**src/rtl/drp_pkg.sv**
```systemverilog
// Shared definitions for the DRP write/verify engine: bus widths, FSM state
// encoding and response status codes.
package drp_pkg;

  localparam int ADDR_W = 7;
  localparam int DATA_W = 16;

  typedef enum logic [2:0] {
    ST_IDLE     = 3'd0,
    ST_WR_ISSUE = 3'd1,
    ST_WR_WAIT  = 3'd2,
    ST_RD_ISSUE = 3'd3,
    ST_RD_WAIT  = 3'd4,
    ST_RESP     = 3'd5
  } state_e;

  typedef enum logic [1:0] {
    RSP_OK       = 2'b00,
    RSP_MISMATCH = 2'b01,
    RSP_TIMEOUT  = 2'b10
  } rsp_status_e;

  // A one-cycle timeout still needs a one-bit counter.
  function automatic int ctr_width(input int cyc);
    return (cyc > 1) ? $clog2(cyc) : 1;
  endfunction

endpackage

```
**src/rtl/drp_writer_if.sv**
```systemverilog
// Command/response handshake plus the DRP port bundle of drp_writer.
interface drp_writer_if;
  import drp_pkg::*;

  logic              cmd_valid;
  logic              cmd_ready;
  logic [ADDR_W-1:0] cmd_addr;
  logic [DATA_W-1:0] cmd_data;

  logic [ADDR_W-1:0] daddr_out;
  logic              den_out;
  logic              dwe_out;
  logic [DATA_W-1:0] di_out;
  logic [DATA_W-1:0] do_in;
  logic              drdy_in;

  logic              rsp_valid;
  logic [1:0]        rsp_status;
  logic [DATA_W-1:0] rsp_rdata;
  logic              busy;

  modport slave (
    input  cmd_valid, cmd_addr, cmd_data, do_in, drdy_in,
    output cmd_ready, daddr_out, den_out, dwe_out, di_out,
           rsp_valid, rsp_status, rsp_rdata, busy
  );

  modport master (
    output cmd_valid, cmd_addr, cmd_data, do_in, drdy_in,
    input  cmd_ready, daddr_out, den_out, dwe_out, di_out,
           rsp_valid, rsp_status, rsp_rdata, busy
  );

endinterface

```
**src/rtl/drp_timeout_ctr.sv**
```systemverilog
// Wait-cycle counter: held at zero while cleared, counts while enabled and
// flags the last permitted wait cycle.
module drp_timeout_ctr
  import drp_pkg::*;
#(
  parameter int TIMEOUT_CYC = 64
) (
  input  logic clk,
  input  logic rst_n,
  input  logic clear,
  input  logic enable,
  output logic expired
);

  localparam int         W    = ctr_width(TIMEOUT_CYC);
  localparam logic [W-1:0] LAST = W'(TIMEOUT_CYC - 1);

  logic [W-1:0] count_q, count_d;

  always_comb begin
    count_d = count_q;
    if (clear) begin
      count_d = '0;
    end else if (enable && (count_q != LAST)) begin
      count_d = count_q + W'(1);
    end
  end

  // NOTE: sequential state is updated with <= so every flop samples the
  // pre-edge value of its neighbours regardless of statement order.
  always_ff @(posedge clk or negedge rst_n) begin
    if (!rst_n) begin
      count_q <= '0;
    end else begin
      count_q <= count_d;
    end
  end

  assign expired = enable && (count_q == LAST);

endmodule

```
**src/rtl/drp_writer.sv**
```systemverilog
// DRP write engine: issues one write strobe, optionally reads the register
// back, and reports OK / MISMATCH / TIMEOUT with a one-cycle response pulse.
module drp_writer
  import drp_pkg::*;
#(
  parameter int TIMEOUT_CYC = 64,
  parameter int VERIFY      = 1
) (
  input logic         clk,
  input logic         rst_n,
  drp_writer_if.slave bus
);

  state_e            state_q, state_d;
  logic              cmd_ready_q, cmd_ready_d;
  logic              busy_q, busy_d;
  logic              den_q, den_d;
  logic              dwe_q, dwe_d;
  logic              rsp_valid_q, rsp_valid_d;
  logic [ADDR_W-1:0] addr_q, addr_d;
  logic [DATA_W-1:0] wdata_q, wdata_d;
  logic [DATA_W-1:0] rdata_q, rdata_d;
  rsp_status_e       status_q, status_d;

  logic in_wait;
  logic wait_clear;
  logic expired;

  assign in_wait    = (state_q == ST_WR_WAIT) || (state_q == ST_RD_WAIT);
  assign wait_clear = !in_wait;

  drp_timeout_ctr #(
    .TIMEOUT_CYC(TIMEOUT_CYC)
  ) u_timeout_ctr (
    .clk    (clk),
    .rst_n  (rst_n),
    .clear  (wait_clear),
    .enable (in_wait),
    .expired(expired)
  );

  // Outputs are computed from the next state so they are registered and line
  // up with the state they belong to; den/dwe/rsp_valid are single-cycle.
  always_comb begin
    // NOTE: every variable gets a default first so no path leaves it
    // unassigned and no latch is inferred.
    state_d     = state_q;
    den_d       = 1'b0;
    dwe_d       = 1'b0;
    rsp_valid_d = 1'b0;
    addr_d      = addr_q;
    wdata_d     = wdata_q;
    rdata_d     = rdata_q;
    status_d    = status_q;

    unique case (state_q)
      ST_IDLE: begin
        if (bus.cmd_valid && cmd_ready_q) begin
          state_d = ST_WR_ISSUE;
          addr_d  = bus.cmd_addr;
          wdata_d = bus.cmd_data;
          den_d   = 1'b1;
          dwe_d   = 1'b1;
        end
      end
      ST_WR_ISSUE: state_d = ST_WR_WAIT;
      ST_WR_WAIT: begin
        // drdy takes priority over a timeout expiring on the same cycle.
        if (bus.drdy_in) begin
          if (VERIFY != 0) begin
            state_d = ST_RD_ISSUE;
            den_d   = 1'b1;
          end else begin
            state_d     = ST_RESP;
            status_d    = RSP_OK;
            rdata_d     = '0;
            rsp_valid_d = 1'b1;
          end
        end else if (expired) begin
          state_d     = ST_RESP;
          status_d    = RSP_TIMEOUT;
          rdata_d     = '0;
          rsp_valid_d = 1'b1;
        end
      end
      ST_RD_ISSUE: state_d = ST_RD_WAIT;
      ST_RD_WAIT: begin
        if (bus.drdy_in) begin
          state_d     = ST_RESP;
          rdata_d     = bus.do_in;
          status_d    = (bus.do_in == wdata_q) ? RSP_OK : RSP_MISMATCH;
          rsp_valid_d = 1'b1;
        end else if (expired) begin
          state_d     = ST_RESP;
          status_d    = RSP_TIMEOUT;
          rdata_d     = '0;
          rsp_valid_d = 1'b1;
        end
      end
      ST_RESP: state_d = ST_IDLE;
      default: state_d = ST_IDLE;
    endcase

    cmd_ready_d = (state_d == ST_IDLE);
    busy_d      = (state_d != ST_IDLE);
  end

  always_ff @(posedge clk or negedge rst_n) begin
    if (!rst_n) begin
      state_q     <= ST_IDLE;
      cmd_ready_q <= 1'b1;
      busy_q      <= 1'b0;
      den_q       <= 1'b0;
      dwe_q       <= 1'b0;
      rsp_valid_q <= 1'b0;
      addr_q      <= '0;
      wdata_q     <= '0;
      rdata_q     <= '0;
      status_q    <= RSP_OK;
    end else begin
      state_q     <= state_d;
      cmd_ready_q <= cmd_ready_d;
      busy_q      <= busy_d;
      den_q       <= den_d;
      dwe_q       <= dwe_d;
      rsp_valid_q <= rsp_valid_d;
      addr_q      <= addr_d;
      wdata_q     <= wdata_d;
      rdata_q     <= rdata_d;
      status_q    <= status_d;
    end
  end

  assign bus.cmd_ready  = cmd_ready_q;
  assign bus.busy       = busy_q;
  assign bus.den_out    = den_q;
  assign bus.dwe_out    = dwe_q;
  assign bus.daddr_out  = addr_q;
  assign bus.di_out     = wdata_q;
  assign bus.rsp_valid  = rsp_valid_q;
  assign bus.rsp_status = status_q;
  assign bus.rsp_rdata  = rdata_q;

endmodule

```
**src/flat_wrapper.sv**
```systemverilog
// flat-port wrapper written by rule: the top's interface ports become plain ports
module drp_writer_flat import drp_pkg::*;
#(
  parameter int TIMEOUT_CYC = 64,
  parameter int VERIFY      = 1
)
  (clk, rst_n, bus_cmd_valid, bus_cmd_addr, bus_cmd_data, bus_do_in, bus_drdy_in, bus_cmd_ready, bus_daddr_out, bus_den_out, bus_dwe_out, bus_di_out, bus_rsp_valid, bus_rsp_status, bus_rsp_rdata, bus_busy);
  drp_writer_if bus_i ();
  input logic clk;
  input logic rst_n;
  input wire logic [$bits(bus_i.cmd_valid)-1:0] bus_cmd_valid;
  input wire logic [$bits(bus_i.cmd_addr)-1:0] bus_cmd_addr;
  input wire logic [$bits(bus_i.cmd_data)-1:0] bus_cmd_data;
  input wire logic [$bits(bus_i.do_in)-1:0] bus_do_in;
  input wire logic [$bits(bus_i.drdy_in)-1:0] bus_drdy_in;
  output wire logic [$bits(bus_i.cmd_ready)-1:0] bus_cmd_ready;
  output wire logic [$bits(bus_i.daddr_out)-1:0] bus_daddr_out;
  output wire logic [$bits(bus_i.den_out)-1:0] bus_den_out;
  output wire logic [$bits(bus_i.dwe_out)-1:0] bus_dwe_out;
  output wire logic [$bits(bus_i.di_out)-1:0] bus_di_out;
  output wire logic [$bits(bus_i.rsp_valid)-1:0] bus_rsp_valid;
  output wire logic [$bits(bus_i.rsp_status)-1:0] bus_rsp_status;
  output wire logic [$bits(bus_i.rsp_rdata)-1:0] bus_rsp_rdata;
  output wire logic [$bits(bus_i.busy)-1:0] bus_busy;
  assign bus_i.cmd_valid = bus_cmd_valid;
  assign bus_i.cmd_addr = bus_cmd_addr;
  assign bus_i.cmd_data = bus_cmd_data;
  assign bus_i.do_in = bus_do_in;
  assign bus_i.drdy_in = bus_drdy_in;
  assign bus_cmd_ready = bus_i.cmd_ready;
  assign bus_daddr_out = bus_i.daddr_out;
  assign bus_den_out = bus_i.den_out;
  assign bus_dwe_out = bus_i.dwe_out;
  assign bus_di_out = bus_i.di_out;
  assign bus_rsp_valid = bus_i.rsp_valid;
  assign bus_rsp_status = bus_i.rsp_status;
  assign bus_rsp_rdata = bus_i.rsp_rdata;
  assign bus_busy = bus_i.busy;
  drp_writer #(.TIMEOUT_CYC(TIMEOUT_CYC), .VERIFY(VERIFY)) u_core (.clk(clk), .rst_n(rst_n), .bus(bus_i));
endmodule
```
**config.mk**
```make
export PLATFORM = ihp-sg13g2
export DESIGN_NAME = drp_writer_flat
export DESIGN_NICKNAME = d
export VERILOG_FILES = /design/src/rtl/drp_pkg.sv /design/src/rtl/drp_writer_if.sv /design/src/rtl/drp_timeout_ctr.sv /design/src/rtl/drp_writer.sv /design/src/flat_wrapper.sv
export SDC_FILE = /design/constraint.sdc
export NUM_CORES = 1
export LEC_CHECK = 0
export ABC_AREA = 1
export BUFFER_PORTS_ARGS = -buffer_cell sg13g2_buf_4
export CAP_MARGIN = 20
export CORE_ASPECT_RATIO = 0.6
export CORE_MARGIN = 25
export CORE_UTILIZATION = 50
export DETAILED_ROUTE_END_ITERATION = 10
export PLACE_DENSITY_LB_ADDON = 0.05
export SYNTH_ARGS = -nofsm -noshare
export SYNTH_HDL_FRONTEND = slang
export SYNTH_SLANG_ARGS = --single-unit
export TNS_END_PERCENT = 10
```
**constraint.sdc**
```tcl
create_clock -name clk -period 1.45 [get_ports clk]
set_input_delay 0.145 -clock clk [delete_from_list [all_inputs] [get_ports clk]]
set_output_delay 0.145 -clock clk [all_outputs]
set_load 0.02 [all_outputs]
```
==> results.sh <==
export IMPL_n_tap_cell=0
export IMPL_outcome="finished clean"
export IMPL_drt_iter0_markers=76
export IMPL_tns_ns=0
export IMPL_clockBufferDepth=2
export IMPL_drv_fanout=0
export IMPL_ys_flop_type="dfrbpq_1"
export IMPL_placed_cells=347
export IMPL_crit_path_max_fanout=8
export IMPL_ys_seq_area_frac=0.598
export IMPL_timing_rr_start="u_core.u_timeout_ctr.count_q[0]"
export IMPL_arrival_ns=1.40
export IMPL_io_buffer_count=88
export IMPL_yosysMostFrequentCell="dfrbpq_1"
export IMPL_post_route_util=0.687
export IMPL_hold_viol=0
export IMPL_cts_setup_buffers=0
export IMPL_ios=89
export IMPL_rsz0062_at_grt="false"
export IMPL_ys_types=23
export IMPL_max_freq_mhz=778
export IMPL_synth_nets=284
export IMPL_hold_slack_ns=0.0858
export IMPL_yosys_area_top_type_share=0.598
export IMPL_cts_sinks=55
export IMPL_cts_repair_resized=0
export IMPL_grt_ovfl_total=0
export IMPL_first_global_vias=2239
export IMPL_min_period_ns=1.29
export IMPL_diodes=0
export IMPL_leakage_nw=216
export IMPL_yosys_top_cells_area="dfrbpq_1 (60%), mux2_1 (6.8%), a21oi_1 (6.0%), nor2_1 (4.8%), o21ai_1 (4.2%)"
export IMPL_end_kind="register"
export IMPL_worst_pin_slew_ns=0.234
export IMPL_critPathLaunchType="register"
export IMPL_h_tree_depth=3
export IMPL_ant_nets=0
export IMPL_die_area_sq_mm=0.0213
export IMPL_hpwl_mm=8.53
export IMPL_ir_drop_mv=19.0
export IMPL_path_clk_slew_ns=0.05
export IMPL_wl_per_cell_microns=27.9
export IMPL_r2r_slack_ns=0.16
export IMPL_worst_hold_path_type="in2async"
export IMPL_clock_latency_ns=0.24
export IMPL_period_share=0.887
export IMPL_stdcell_count=357
export IMPL_path_class="reg2reg"
export IMPL_drv_cap=0
export IMPL_fp_row_count=19
export IMPL_ys_ff_latch=55
export IMPL_synth_area_sq_mm=0.00451
export IMPL_fp_dieH_microns=124
export IMPL_critPathRequiredTime_ns=1.56
export IMPL_r2r_end="u_core.bus.rsp_rdata[11]"
export IMPL_antenna_found_initial=0
export IMPL_numCtsBuffers=9
export IMPL_synth_warnings=1
export IMPL_synth_commonest_cells="dfrbpq_1 (55), a21oi_1 (30), nor2_1 (30)"
export IMPL_metal2_usage=0.148
export IMPL_viasPerCell=5.55
export IMPL_drc=0
export IMPL_grt_use_metal3=0.116
export IMPL_root_buffer="buf_4"
export IMPL_placed_area_sq_mm=0.00588
export IMPL_fin_total_pwr_mw=5.43
export IMPL_initial_core_util=0.515
export IMPL_dr_total_vias=1981
export IMPL_die_x_microns=173
export IMPL_postCtsHoldBufs=0
export IMPL_dp_slack_ns=0.204
export IMPL_grtUsageTotal=0.0651
export IMPL_slew_headroom=0.907
export IMPL_syn_area_per_cell_sq_um=18.7
export IMPL_routed_wl_mm=9.97
export IMPL_top_usage_layer="Metal2"
export IMPL_gp_congestion=0.557
export IMPL_layout_drive_gt1_share=0.311
export IMPL_final_setup_viol_count=0
export IMPL_cts_tree="done"
export IMPL_grt_pass1_wl_mm=15.4
export IMPL_core_sq_mm=0.00876
export IMPL_first_pass_iters=4
export IMPL_grt_max_degree=9
export IMPL_synth_largest_area_cell="dfrbpq_1"
export IMPL_area_growth_pct=33.6
export IMPL_synth_cells=241
export IMPL_layout_nets=401
export IMPL_postLayoutCellArea_sq_mm=0.00602
export IMPL_r2r_cells=8
export IMPL_skew_ns=0.00749
export IMPL_power_density_mw_per_mm2=901
export IMPL_grt_use_metal4=0
export IMPL_post_route_worst_setup_slack_ns=0.164
export IMPL_drv_slew=0
-- registers in the layout, summed over array words and instances (netlist names) --
name / cells
u_core.bus.cmd_ready: 1
u_core.bus.di_out: 16
u_core.u_timeout_ctr.count_q: 6
u_core.bus.dwe_out: 1
u_core.bus.rsp_valid: 1
u_core.bus.den_out: 1
u_core.bus.rsp_rdata: 16
u_core.bus.rsp_status: 2
u_core.bus.daddr_out: 7
u_core.state_q: 3
u_core.bus.busy: 1
-- cells by family (layout without fill, tap and decap cells) --
group	count (synthesis)	in the layout	synth area share
multiplexers	17	17	0.0685
AO/OA/AOI/OAI	56	56	0.115
XOR/XNOR	11	11	0.0354
flip-flops	55	55	0.598
AND/OR/NAND/NOR	72	72	0.134
buffers and inverters	30	146	0.0495
-- worst max path at each step --
| stage | from | endpoint | slack (ns) | cells past startpoint |
|---|---|---|---|---|
| after global placement | u_core.u_timeout_ctr.count_q[0] | u_core.bus.rsp_rdata[10] | 0.31 | 8 |
| after CTS | u_core.u_timeout_ctr.count_q[0] | u_core.bus.rsp_rdata[6] | 0.18 | 8 |
| after floorplan | u_core.u_timeout_ctr.count_q[0] | u_core.bus.rsp_rdata[10] | 0.40 | 8 |
| after global routing | u_core.u_timeout_ctr.count_q[0] | u_core.bus.rsp_rdata[6] | 0.07 | 8 |
| after detailed placement | u_core.u_timeout_ctr.count_q[0] | u_core.bus.rsp_rdata[6] | 0.20 | 8 |
| final | u_core.u_timeout_ctr.count_q[0] | u_core.bus.rsp_rdata[11] | 0.16 | 8 |
-- area by class of cell --
type                            instances  area [sq um]
Sequential cell                        55          2690
Timing Repair Buffer                  115          1480
Clock buffer                            9           131
Inverter                               21           125
Multi-Input combinational cell        156          1590
Fill cell                             416          2740
Clock inverter                          1          5.44
-- power by group --
group / switching, mW / internal (mW)
logic: 0.893 / 0.921
registers: 0.258 / 2.81
clock network: 0.309 / 0.231
-- cells in the final DEF, fill, tap and decap left out, types with 5 or more instances in the layout --
master,count
o21ai_1,21
nor3_1,5
dfrbpq_1,55
nand3_1,7
buf_4,97
nand2_1,13
a21oi_1,30
buf_1,26
nor2_1,30
xnor2_1,7
nand2_2,5
mux2_1,17
a22oi_1,5
inv_1,18
-- routing by layer --
metal   part of all wire  routed length, microns
Metal2              0.51                    5050
Metal3              0.49                    4860
Metal5                 0                       0
Metal4            0.0058                      58
-- critical path, cell delays in order (launching register included) --
cell,delay [ns]
dfrbpq_1,0.22
nand2_2,0.09
nor3_2,0.21
nand2_2,0.15
nor2_2,0.09
nand2_2,0.08
buf_1,0.15
o21ai_1,0.08
a21oi_1,0.08
(Power assumes the default switching activity.)
